==> src/rtl/word_tokenizer.sv <==
// Splits a character stream into space-delimited words and classifies each as BEGIN, END or OTHER.
// The token output is a single register with valid/ready handshake; back-pressure stalls the input.
module word_tokenizer (
    input  logic       clk,
    input  logic       reset,
    input  logic [7:0] in,
    input  logic       in_valid,
    output logic       in_ready,
    input  logic       flush,
    output logic       tok_valid,
    input  logic       tok_ready,
    output logic [1:0] tok_type,
    output logic [7:0] tok_len
);

    typedef enum logic [3:0] {
        S_IDLE,
        S_B,
        S_BE,
        S_BEG,
        S_BEGI,
        S_BEGIN,
        S_E,
        S_EN,
        S_END,
        S_OTHER
    } state_t;

    localparam logic [1:0] TOK_BEGIN = 2'b01;
    localparam logic [1:0] TOK_END   = 2'b10;
    localparam logic [1:0] TOK_OTHER = 2'b11;

    state_t     state_q, state_d;
    logic [7:0] count_q, count_d;
    logic       tok_valid_q, tok_valid_d;
    logic [1:0] tok_type_q, tok_type_d;
    logic [7:0] tok_len_q, tok_len_d;

    logic       accept;
    logic       is_delim;
    logic       flush_act;
    logic       word_end;
    logic [7:0] ch_up;

    always_comb begin
        in_ready  = !tok_valid_q || tok_ready;
        accept    = in_valid && in_ready;
        is_delim  = (in == 8'h20);
        flush_act = flush && in_ready && !accept;
        word_end  = (accept && is_delim) || flush_act;
        ch_up     = ((in >= 8'h61) && (in <= 8'h7A)) ? (in - 8'h20) : in;
    end

    always_comb begin
        state_d     = state_q;
        count_d     = count_q;
        tok_valid_d = tok_valid_q && !tok_ready;
        tok_type_d  = tok_type_q;
        tok_len_d   = tok_len_q;

        if (word_end) begin
            // Delimiters and flushes in IDLE are no-ops: no empty tokens.
            if (state_q != S_IDLE) begin
                tok_valid_d = 1'b1;
                tok_len_d   = count_q;
                case (state_q)
                    S_BEGIN: tok_type_d = TOK_BEGIN;
                    S_END:   tok_type_d = TOK_END;
                    default: tok_type_d = TOK_OTHER;
                endcase
                state_d = S_IDLE;
                count_d = 8'd0;
            end
        end else if (accept) begin
            count_d = (count_q == 8'hFF) ? count_q : count_q + 8'd1;
            state_d = S_OTHER;
            case (state_q)
                S_IDLE: begin
                    if (ch_up == "B")      state_d = S_B;
                    else if (ch_up == "E") state_d = S_E;
                end
                S_B:    if (ch_up == "E") state_d = S_BE;
                S_BE:   if (ch_up == "G") state_d = S_BEG;
                S_BEG:  if (ch_up == "I") state_d = S_BEGI;
                S_BEGI: if (ch_up == "N") state_d = S_BEGIN;
                S_E:    if (ch_up == "N") state_d = S_EN;
                S_EN:   if (ch_up == "D") state_d = S_END;
                default: state_d = S_OTHER;
            endcase
        end
    end

    always_ff @(posedge clk) begin
        if (reset) begin
            state_q     <= S_IDLE;
            count_q     <= 8'd0;
            tok_valid_q <= 1'b0;
            tok_type_q  <= 2'b00;
            tok_len_q   <= 8'd0;
        end else begin
            state_q     <= state_d;
            count_q     <= count_d;
            tok_valid_q <= tok_valid_d;
            tok_type_q  <= tok_type_d;
            tok_len_q   <= tok_len_d;
        end
    end

    assign tok_valid = tok_valid_q;
    assign tok_type  = tok_type_q;
    assign tok_len   = tok_len_q;

endmodule

==> config.mk <==
export PLATFORM = asap7
export DESIGN_NAME = word_tokenizer
export DESIGN_NICKNAME = d
export VERILOG_FILES = /design/src/rtl/word_tokenizer.sv
export SDC_FILE = /design/constraint.sdc
export NUM_CORES = 1
export LEC_CHECK = 0
export BUFFER_PORTS_ARGS = -buffer_cell BUFx2_ASAP7_75t_R
export CORE_UTILIZATION = 55
export CORNER = TC
export CTS_BUF_LIST = BUFx4_ASAP7_75t_R
export DETAILED_ROUTE_END_ITERATION = 10
export PLACE_DENSITY = 0.82
export SETUP_SLACK_MARGIN = 30.0
export SLEW_MARGIN = 20
export SYNTH_ARGS = -nofsm -noshare
export SYNTH_HDL_FRONTEND = slang
export SYNTH_SLANG_ARGS = --single-unit
export TNS_END_PERCENT = 30
==> constraint.sdc <==
# times in ps, capacitances in fF
create_clock -name clk -period 600 [get_ports clk]
set_input_delay 30 -clock clk [delete_from_list [all_inputs] [get_ports clk]]
set_output_delay 30 -clock clk [all_outputs]
set_load 0.5 [all_outputs]
==> results.md, run 1 <==
* Result of the run: complete, no violations
* Register clock-pin slew on the reported worst setup and hold paths at 24 ps
* TritonCTS clock tree: built
* DRT Pass-1 Iters at 3
* Reg-to-Reg Start: tok_valid
* Peak supply drop at 1.663 mV
* Number of global-route vias before repair at 1556
* Setup Buffers After CTS at 0
* Layout Area Growth over Synthesis at 12.37%
* IO Pins at 25
* Global router's overall resource usage at 0.07275
* Hold_sp: reset
* Final Hold Fails at 0
* Slew Limit Fails at 0
* Port bufs at 24
* Syn Nets at just under 200
* Async S/R FF share, synth at 0
* Yosys warning count at 1
* Synthesized flop and latch total at 23
* CTS Buffer Depth at 2
* First-pass GRT wire length at 652 µm
* Synth Flop Type: DFFHQNx1
* Worst Hold Depth at 3
* Hold_buf cts at 1
* Fmax at 3.287 GHz
* Die Wd at between 8 and 9 µm
* Rows at 23
* Peak fanout along the critical path at 21
* Placer Congestion at about 0.52
* Die area at between 60 and 70 µm²
* Setup violations, final at 0
* Routed wire length at 403 µm
* Critical path type: reg2reg
* Cts repair resizes at 0
* Pwr dens at 3982 mW/mm²
* Die Ht at approximately 8.3 µm
* Cts bufs inserted at 3
* Vias per cell at 6.912
* Max H-tree Level at 1
* P_leak at 20.54 nW
* Cell count after synthesis at 185
* Seq/Total Area, Yosys at 0.3042
* Worst-case reg-to-reg path depth at 5
* CTS Sinks at 23
* Largest net degree at the start of global routing at 22
* Initial Util at 0.5667
* Ratio of cells with drive above 1 in the final layout at 0.3186
* Hpwl dp at 322 µm
* Worst r2r dst: state_q[0]
* FILL cells at 228
* RSZ-0062 raised after global routing: false
* Slack of the worst reg-to-reg path at 296 ps
* Worst min path class: in2reg
* Worst relative slew slack at 0.4889
* DRC viols at 0
* Mapped Avg Cell Area at 0.1192 µm²
* Fin crit share at 0.5071
* WHS Endpoint: count_q[1]
* Min Hold Slack at roughly 15 ps
* Netlist cell types at 34
* Actual slew at the worst max-slew pin at 163.5 ps
* Critical Path AT at 355 ps
* WP data required at 651 ps
* Vias after detailed routing at 1728
* Antenna viol nets, final at 0
* Fin nets at ~220
* Critical Path End Type: register
* Clk Latency, worst-skew pair at 52 ps
* Diode count at 0
* Initial DRC count at 58
* Sum of negative setup slack at 0 ps
* Area of the mapped netlist at 22.05 µm²
* Clock Skew at 2.400 ps
* Avg WL per Cell at 1.612 µm
* Min Tclk post-route at 304.2 ps
* Max_cap viols at 0
* Core ar. at 38.90 µm²
* Global route overflow at 0
* Design area at 24.77 µm²
* Startpoint Class: register
* Area of placed instances at roughly 24 µm²
* CTS root buf: BUFx4
-- power breakdown --
part           switching (mW)  internal (mW)
Combinational          0.0117         0.0105
Clock                  0.0133         0.0120
Sequential            0.00264         0.0485
-- synth_stat cells, types with 3 or more instances --
library cell  count  share of area
AOI21x1           5          0.026
NOR2x1            6          0.024
BUFx2             6          0.020
AND2x2            5          0.020
DFFHQNx1         23           0.30
OA211x2          14          0.074
BUFx3             3          0.012
NAND2x1          12          0.048
AND3x1            8          0.032
OA21x2            5          0.023
OR2x2             4          0.016
AND4x1            3          0.014
OR3x1            12          0.048
OR4x1             8          0.037
INVx1            33          0.065
OAI21x1           8          0.042
AND5x1            4          0.021
OR5x1             5          0.026
-- worst max path at each step --
stage          cells after the start           to  slack [ps]      start
3_3_place_gp                       5   tok_len[1]         276      in[0]
3_5_place_dp                       5   tok_len[1]         272      in[0]
4_1_cts                            5   state_q[0]         295  tok_valid
5_1_grt                            5   state_q[0]         288  tok_valid
6_report                           5   state_q[0]         296  tok_valid
2_1_floorplan                      5  tok_type[1]         338  tok_valid
-- worst max-delay path, cell delays in order (launching register included) --
cell and delay [ps]:
DFFHQNx1 67, OAI21x1 12, OR5x1 71, AOI21x1 87, OAI21x1 21, OA211x2 43
-- cells by family (layout without fill, tap and decap cells) --
logic type | Yosys count | in the layout | share of synthesized area
and+or+nand+nor | 73 | 73 | 0.3234
AOI/OAI and AO/OA | 46 | 46 | 0.2685
buffers and inverters | 43 | 62 | 0.1038
DFF | 23 | 23 | 0.3042
-- sequential cells by signal, indices dropped and copies added, names as in the netlist --
name	flops
count_q	8
tok_valid	1
state_q	4
tok_len	8
tok_type	2
-- metrics by stage --
step	setup WS, ps	power, mW	instances	util
finish	295.8	0.09864	250	0.6368
floorplan	338.2	0.07017	185	-
global placement	276.2	0.07475	245	0.6244
CTS	294.9	0.09845	250	0.6368
global route	287.6	0.1009	250	0.6368
detailed placement	271.7	0.07511	245	0.6244
-- layer usage --
layer  wire, µm  global-route usage  share of wire  vias to the layer above
M1            -                   -              -                      704
M2          145              0.1504           0.36                      913
M3          211              0.1571           0.52                       91
M4           31             0.02117          0.077                       20
M5           15             0.02351          0.037                        0
M6            0                   0              0                        0
M7            0                   0              0                        -
-- layout by cell type, fill, tap and decap left out, drive strengths merged, types with 2 or more instances in the layout --
cell type  count
NOR2           6
BUF           29
NAND3          2
OA21           5
NAND2         12
AND4           4
OR5            5
OR3           13
OAI21          8
AOI221         2
AND3           8
AO32           2
AND5           4
DFFHQN        23
AO31           2
OR2            4
OR4            9
OA211         14
AOI21          5
INV           33
AO21           3
AND2           5
-- cell type report --
cell class | count | area, µm² | area share
Inverter | 33 | 1.443 | 0.05827
Multi-Input combinational cell | 119 | 13.05 | 0.5268
Timing Repair Buffer | 25 | 1.823 | 0.07357
Tap cell | 46 | 1.341 | 0.05415
Sequential cell | 23 | 6.707 | 0.2707
Clock buffer | 4 | 0.4082 | 0.01648
(Power assumes the default switching activity.)
==> run 2: changes to the inputs <==
--- a/config.mk
+++ b/config.mk
@@ -5,12 +5,13 @@
 export SDC_FILE = /design/constraint.sdc
 export NUM_CORES = 1
 export LEC_CHECK = 0
+export ABC_AREA = 1
 export BUFFER_PORTS_ARGS = -buffer_cell BUFx2_ASAP7_75t_R
-export CORE_UTILIZATION = 55
+export CORE_UTILIZATION = 54
 export CORNER = TC
 export CTS_BUF_LIST = BUFx4_ASAP7_75t_R
 export DETAILED_ROUTE_END_ITERATION = 10
-export PLACE_DENSITY = 0.82
+export PLACE_DENSITY = 0.83
 export SETUP_SLACK_MARGIN = 30.0
 export SLEW_MARGIN = 20
 export SYNTH_ARGS = -nofsm -noshare
==> constraint.sdc (replaced) <==
# times in ps, capacitances in fF
create_clock -name clk -period 260 [get_ports clk]
set_input_delay 13 -clock clk [delete_from_list [all_inputs] [get_ports clk]]
set_output_delay 13 -clock clk [all_outputs]
set_load 0.5 [all_outputs]
==> results.md, run 2 <==
* Result of the run: complete, no violations
* CP cell instances: NOR2x1, INVx2, OA21x2, NAND2x1, NOR2x2, INVx2, OA21x2
* Die area at 78.84 µm² (+14%)
* Synth cell count leaders: INVx1 (39), NAND2x1 (33), NOR2x1 (31)
* TritonCTS clock tree: built
* Actual slew at the worst max-slew pin at 100.7 ps (-62.84 ps)
* CTS root buf: BUFx4
* Yosys warning count at 1 (unchanged)
* Cell count after synthesis at 230 (+24%)
* Max_cap viols at 0 (unchanged)
* IO Pins at 25 (unchanged)
* Fmax at 4.034 GHz (+23%)
* Critical Path AT at 290 ps (-64 ps)
* Largest net degree at the start of global routing at 15 (-32%)
* Rows at 25 (+8.7%)
* Max incr delay on CP at 63 ps (-24 ps)
* Synth area leaders: DFFHQNx1 (26%), NAND2x1 (11%), NOR2x1 (11%)
* Buffer and inverter count on the worst path at 2 (+2)
* Port bufs at 24 (unchanged)
* Cts bufs inserted at 3 (unchanged)
* Hpwl dp at 355 µm (+10%)
* Diode count at 0 (unchanged)
* Vias after detailed routing at 1856 (+7.4%)
* Startpoint Class: register
* Slew Limit Fails at 0 (unchanged)
* DRT Pass-1 Iters at 2 (-1)
* Final std cells w/o fill at 322 (+29%)
* Global route overflow at 0 (unchanged)
* CTS Buffer Depth at 2 (unchanged)
* Async S/R FF share, synth at 0 (unchanged)
* Pre-CTS setup slack at -22.25 ps (-294.0 ps)
* Netlist cell types at 27 (-21%)
* Layout Area Growth over Synthesis at 18.82%
* Initial Util at 0.5565 (-0.01021)
* Syn Nets at 243 (+23%)
* Power consumption at 267.4 µW (+170%)
* Pwr dens at 8803 mW/mm² (+120%)
* RSZ-0062 raised after global routing: true
* Synthesized flop and latch total at 23 (unchanged)
* Worst relative slew slack at 0.6853 (+0.1964)
* Fin nets at 286 (+31%)
* Area of placed instances at 29.26 µm² (+20%)
* Ratio of cells with drive above 1 in the final layout at 0.3750 (+0.05637)
* Synth Flop Type: DFFHQNx1
* Area of the mapped netlist at 25.56 µm² (+16%)
* Clk Latency, worst-skew pair at 54 ps (about the same)
* Antenna viol nets, final at 0 (unchanged)
* Post-synth top area cell: DFFHQNx1
* Most common cell in the netlist: INVx1
* Die Wd at 8.879 µm (+6.6%)
* Seq/Total Area, Yosys at 0.2624 (-0.04183)
* Routed wire length at 421 µm (+4.5%)
* CP top delay family: simple AND/OR/NAND/NOR gates
* Min Tclk post-route at 247.9 ps (-56.32 ps)
* Vias per cell at 5.764 (-17%)
* Core ar. at 45.93 µm² (+18%)
* DRC viols at 0 (unchanged)
* P_leak at 27.34 nW (+33%)
* Die Ht at 8.879 µm (+6.6%)
* DP Cell Count at 311 (+27%)
* Commonest non-fill, non-tap cell in the layout: INVx1
* Number of global-route vias before repair at 1840 (+18%)
* Peak fanout along the critical path at 12 (-43%)
* Final Hold Fails at 0 (unchanged)
* Clock Skew at 3.032 ps (+0.6322 ps)
* Worst min path class: in2reg
* First-pass GRT wire length at 721 µm (+11%)
* Final WS setup at 12.09 ps (-283.7 ps)
* Avg WL per Cell at 1.307 µm (-19%)
* Register clock-pin slew on the reported worst setup and hold paths at 27 ps (+3 ps)
* Placer Congestion at 0.5039 (-2.6%)
* Min Hold Slack at 6.047 ps (-8.810 ps)
* Global router's overall resource usage at 0.07007 (-0.002674)
* Most frequent cells in the layout: INVx1 (37), NAND2x1 (33), NOR2x1 (30)
* Fin crit share at 0.9535 (+0.4464)
* Synth top area share at 0.2624 (-0.04183)
* CTS Sinks at 23 (unchanged)
* Max H-tree Level at 1 (unchanged)
* WP data required at 303 ps (-348 ps)
* Mapped Avg Cell Area at 0.1111 µm² (-6.7%)
* Critical Path End Type: register
* Slowest cell on crit path: DFFHQNx1
* Setup violations, final at 0 (unchanged)
* Design area at 30.37 µm² (+23%)
* Peak supply drop at 2.871 mV (+73%)
* Critical path type: reg2reg
* Initial DRC count at 13 (-78%)
run 2: kinds of logic after synthesis:
family | after synthesis | share of synthesized area
buf+inv | 48 | 0.1004
xor+xnor | 3 | 0.01882
compound gates | 60 | 0.2590
flops | 23 | 0.2624
simple gates | 96 | 0.3594
run 2: routing by layer:
layer / wire (µm) / global-route usage / share of wire
M7: 0 / 0 / 0
M3: 198 / 0.1453 / 0.47
M2: 176 / 0.1540 / 0.42
M6: 0 / 0 / 0
M5: 6 / 0.01495 / 0.014
M4: 40 / 0.02378 / 0.095
run 2: through the flow:
step           utilization  setup TNS (ps)
2_1_floorplan            -          -45.75
3_3_place_gp        0.6371          -138.4
3_5_place_dp        0.6371          -205.3
4_1_cts             0.6594               0
5_1_grt             0.6613               0
6_report            0.6613               0
run 2: worst min-delay path, stage by stage:
cell,delay [ps]
BUFx2,13
BUFx2,34
AOI21x1,14
run 2: what timing repair did:
action / 4_1_cts / 5_1_grt
hold buffers: 2 / 0
resized for setup: 2 / 0
setup buffers: 4 / 1
hold endpoints to repair: 9 / 0
pin swaps: 7 / 0
gates cloned: 0 / 0
setup endpoints to repair: 23 / 22
run 2: layout make-up:
cell class	instances	area (µm²)
clock buffers	3	0.3062
clock inverters	1	0.08748
fillers	260	15.56
inverters	42	1.939
multi-input cells	159	16.34
flip-flops and latches	23	6.707
well taps	50	1.458
repair buffers	44	3.528
run 2: power breakdown:
part | switching, mW | internal, mW
Combinational | 0.0514 | 0.0411
Sequential | 0.00303 | 0.115
Clock | 0.0338 | 0.0229
run 2: path summary, 6_finish.rpt:
check / cells after the start / to / slack, ps / start
min: 3 / state_q[3] / 6 / reset
max: 7 / tok_len[2] / 12 / tok_valid
min reg2reg: 2 / tok_type[0] / 65 / tok_type[0]
max reg2reg: 7 / tok_len[2] / 12 / tok_valid
==> run 3: changes to the inputs <==
--- a/config.mk
+++ b/config.mk
@@ -11,7 +11,8 @@
 export CORNER = TC
 export CTS_BUF_LIST = BUFx4_ASAP7_75t_R
 export DETAILED_ROUTE_END_ITERATION = 10
-export PLACE_DENSITY = 0.83
+export PLACE_DENSITY = 0.77
+export RECOVER_POWER = 25
 export SETUP_SLACK_MARGIN = 30.0
 export SLEW_MARGIN = 20
 export SYNTH_ARGS = -nofsm -noshare
==> constraint.sdc (replaced) <==
# times in ps, capacitances in fF
create_clock -name clk -period 260 [get_ports clk]
set_input_delay 0 -clock clk [delete_from_list [all_inputs] [get_ports clk]]
set_output_delay 0 -clock clk [all_outputs]
set_load 0.5 [all_outputs]
==> results.md, run 3 (synthesis results as in run 2) <==
* Pre-CTS setup slack at 8.250 ps (+30.50 ps)
* Clk pwr share at 0.204 (-0.008)
* Critical path type: reg2reg
* Antenna viol nets, final at 0 (unchanged)
* Routed wire length at 422 µm (+0.24%)
* CTS Buffer Depth at 2 (unchanged)
* Fin crit share at 0.9452 (-0.008310)
* Global router's overall resource usage at 0.07082 (+0.0007511)
* Setup violations, final at 0 (unchanged)
* Placer Congestion at 0.5147 (+2.1%)
* Min Tclk post-route at 245.7 ps (-2.161 ps)
* Initial Util at 0.5565 (unchanged)
* Final Util at 0.6702 (+0.008889)
* CTS Sinks at 23 (unchanged)
* Initial DRC count at 34 (+21)
* Diode count at 0 (unchanged)
* Die area at 78.84 µm² (unchanged)
* Register clock-pin slew on the reported worst setup and hold paths at 24 ps (-2 ps)
* Area of placed instances at 29.44 µm² (+0.60%)
* Startpoint Class: register
* Peak fanout along the critical path at 6 (-6)
* TritonCTS clock tree: built
* Clk Latency, worst-skew pair at 53 ps (about the same)
* Rows at 25 (unchanged)
* Die Ht at 8.879 µm (unchanged)
* Ratio of cells with drive above 1 in the final layout at 0.3877 (+0.01268)
* Combinational Power Share at 0.353 (+0.007)
* Avg WL per Cell at 1.294 µm (-0.99%)
* CP startpoint: tok_valid
* Pwr dens at 8666 mW/mm² (-1.6%)
* WP data required at 303 ps (about the same)
* Vias after detailed routing at 1825 (-1.7%)
* Slowest cell on crit path: DFFHQNx1
* Critical Path Most Common Cell: NOR2x1
* Worst min path class: in2reg
* Layout Area Growth over Synthesis at 20.42%
* Max incr delay on CP at 64 ps (about the same)
* Die Wd at 8.879 µm (unchanged)
* Clock Skew at 2.748 ps (-0.2839 ps)
* Result of the run: complete, no violations
* First-pass GRT wire length at 731 µm (+1.4%)
* Core ar. at 45.93 µm² (unchanged)
* Int Power at 179.4 µW (+0.16%)
* Fin nets at 290 (+1.4%)
* Final WS setup at 14.25 ps (+2.161 ps)
* Vias per cell at 5.598 (-2.9%)
* Design area at 30.78 µm² (+1.3%)
* Critical Path End Type: register
* Global route overflow at 0 (unchanged)
* CTS root buf: BUFx4
* Reg-to-Reg Start: tok_valid
* Power consumption at 266.7 µW (-0.23%)
* NetSw at 87.29 µW (-1.0%)
* Number of global-route vias before repair at 1734 (-5.8%)
* DRC viols at 0 (unchanged)
* P_leak at 28.07 nW (+2.7%)
* Max_cap viols at 0 (unchanged)
* Largest net degree at the start of global routing at 14 (-1)
* Most frequent cells in the layout: INVx1 (37), NAND2x1 (32), NOR2x1 (30)
* Reg power frac at 0.443 (about the same)
* Hpwl dp at 346.5 µm (-2.4%)
* CP cell instances: NOR2x1, INVx2, OA21x2, INVx2, OA21x2, AOI21x1, NOR2x1, NOR2x1
* Hold_sp: reset
* Actual slew at the worst max-slew pin at 95.63 ps (-5.068 ps)
* Worst relative slew slack at 0.7011 (+0.01584)
* Port bufs at 24 (unchanged)
* Final Hold Fails at 0 (unchanged)
* Commonest non-fill, non-tap cell in the layout: INVx1
* Sw frac at 0.3273 (-0.002669)
* Slew Limit Fails at 0 (unchanged)
* Max H-tree Level at 1 (unchanged)
* Cts bufs inserted at 3 (unchanged)
* IO Pins at 25 (unchanged)
* RSZ-0062 raised after global routing: true
* Fmax at 4.069 GHz (+0.88%)
* Peak supply drop at 2.615 mV (-8.9%)
* DRT Pass-1 Iters at 3 (+1)
* Critical Path AT at 289 ps (about the same)
## run 3: cell count changes in the layout (fill, tap and decap cells not counted)
cell     before  now
BUFx2        26   28
BUFx3        17   18
BUFx6f        1    2
INVx2         4    5
INVx4         2    1
NAND2x1      33   32
NAND2x2       2    3
## run 3: path summary, 6_finish.rpt
path	cells after the start	endpoint	slack, ps
hold / removal	5	count_q[6]	10
setup reg to reg	8	count_q[0]	14
hold reg to reg	2	tok_type[0]	64
setup / recovery	8	count_q[0]	14
## run 3: cell type report
class                   instances  area (µm²)
flip-flops and latches         23       6.707
multi-input cells             159       16.40
clock buffers                   3      0.3062
clock inverters                 1     0.05832
repair buffers                 48       3.907
well taps                      50       1.458
fillers                       284       15.15
inverters                      42       1.939
## run 3: power groups by stage
stage,Clock (mW),Sequential [mW],Combinational (mW)
floorplan,0,0.124,0.0665
detailed placement,0,0.123,0.0883
finish,0.0544,0.118,0.0941
CTS,0.0550,0.118,0.0917
global placement,0,0.123,0.0878
global route,0.0576,0.119,0.0985
## run 3: through the flow
stage | TNS, ps | instances | hold slack [ps]
2_1_floorplan | -45.75 | 230 | 14.54
3_3_place_gp | 0 | 313 | 39.91
3_5_place_dp | 0 | 313 | 39.63
4_1_cts | 0 | 323 | 7.787
5_1_grt | 0 | 326 | 10.74
6_report | 0 | 326 | 9.640
## run 3: timing repair
action,4_1_cts,5_1_grt
hold endpoints to repair,10,0
setup buffers,2,3
hold buffers,4,0
gates resized for setup,1,4
setup endpoints to repair,22,22
pin swaps,7,3
## run 3: critical path: cells and delay by family (launching register included)
family / cells / cell delay, ps
AO/OA/AOI/OAI: 3 / 93
AND/OR/NAND/NOR: 3 / 54
flip-flops: 1 / 64
buffers and inverters: 2 / 24
## run 3: per-layer routing
metal | routed length (µm) | global-route usage | vias to the layer above
M1 | - | - | 813
M2 | 183 | 0.1688 | 945
M3 | 201 | 0.1420 | 60
M4 | 33 | 0.02220 | 7
M5 | 4 | 0.008306 | 0
M6 | 0 | 0 | 0
M7 | 0 | 0 | -
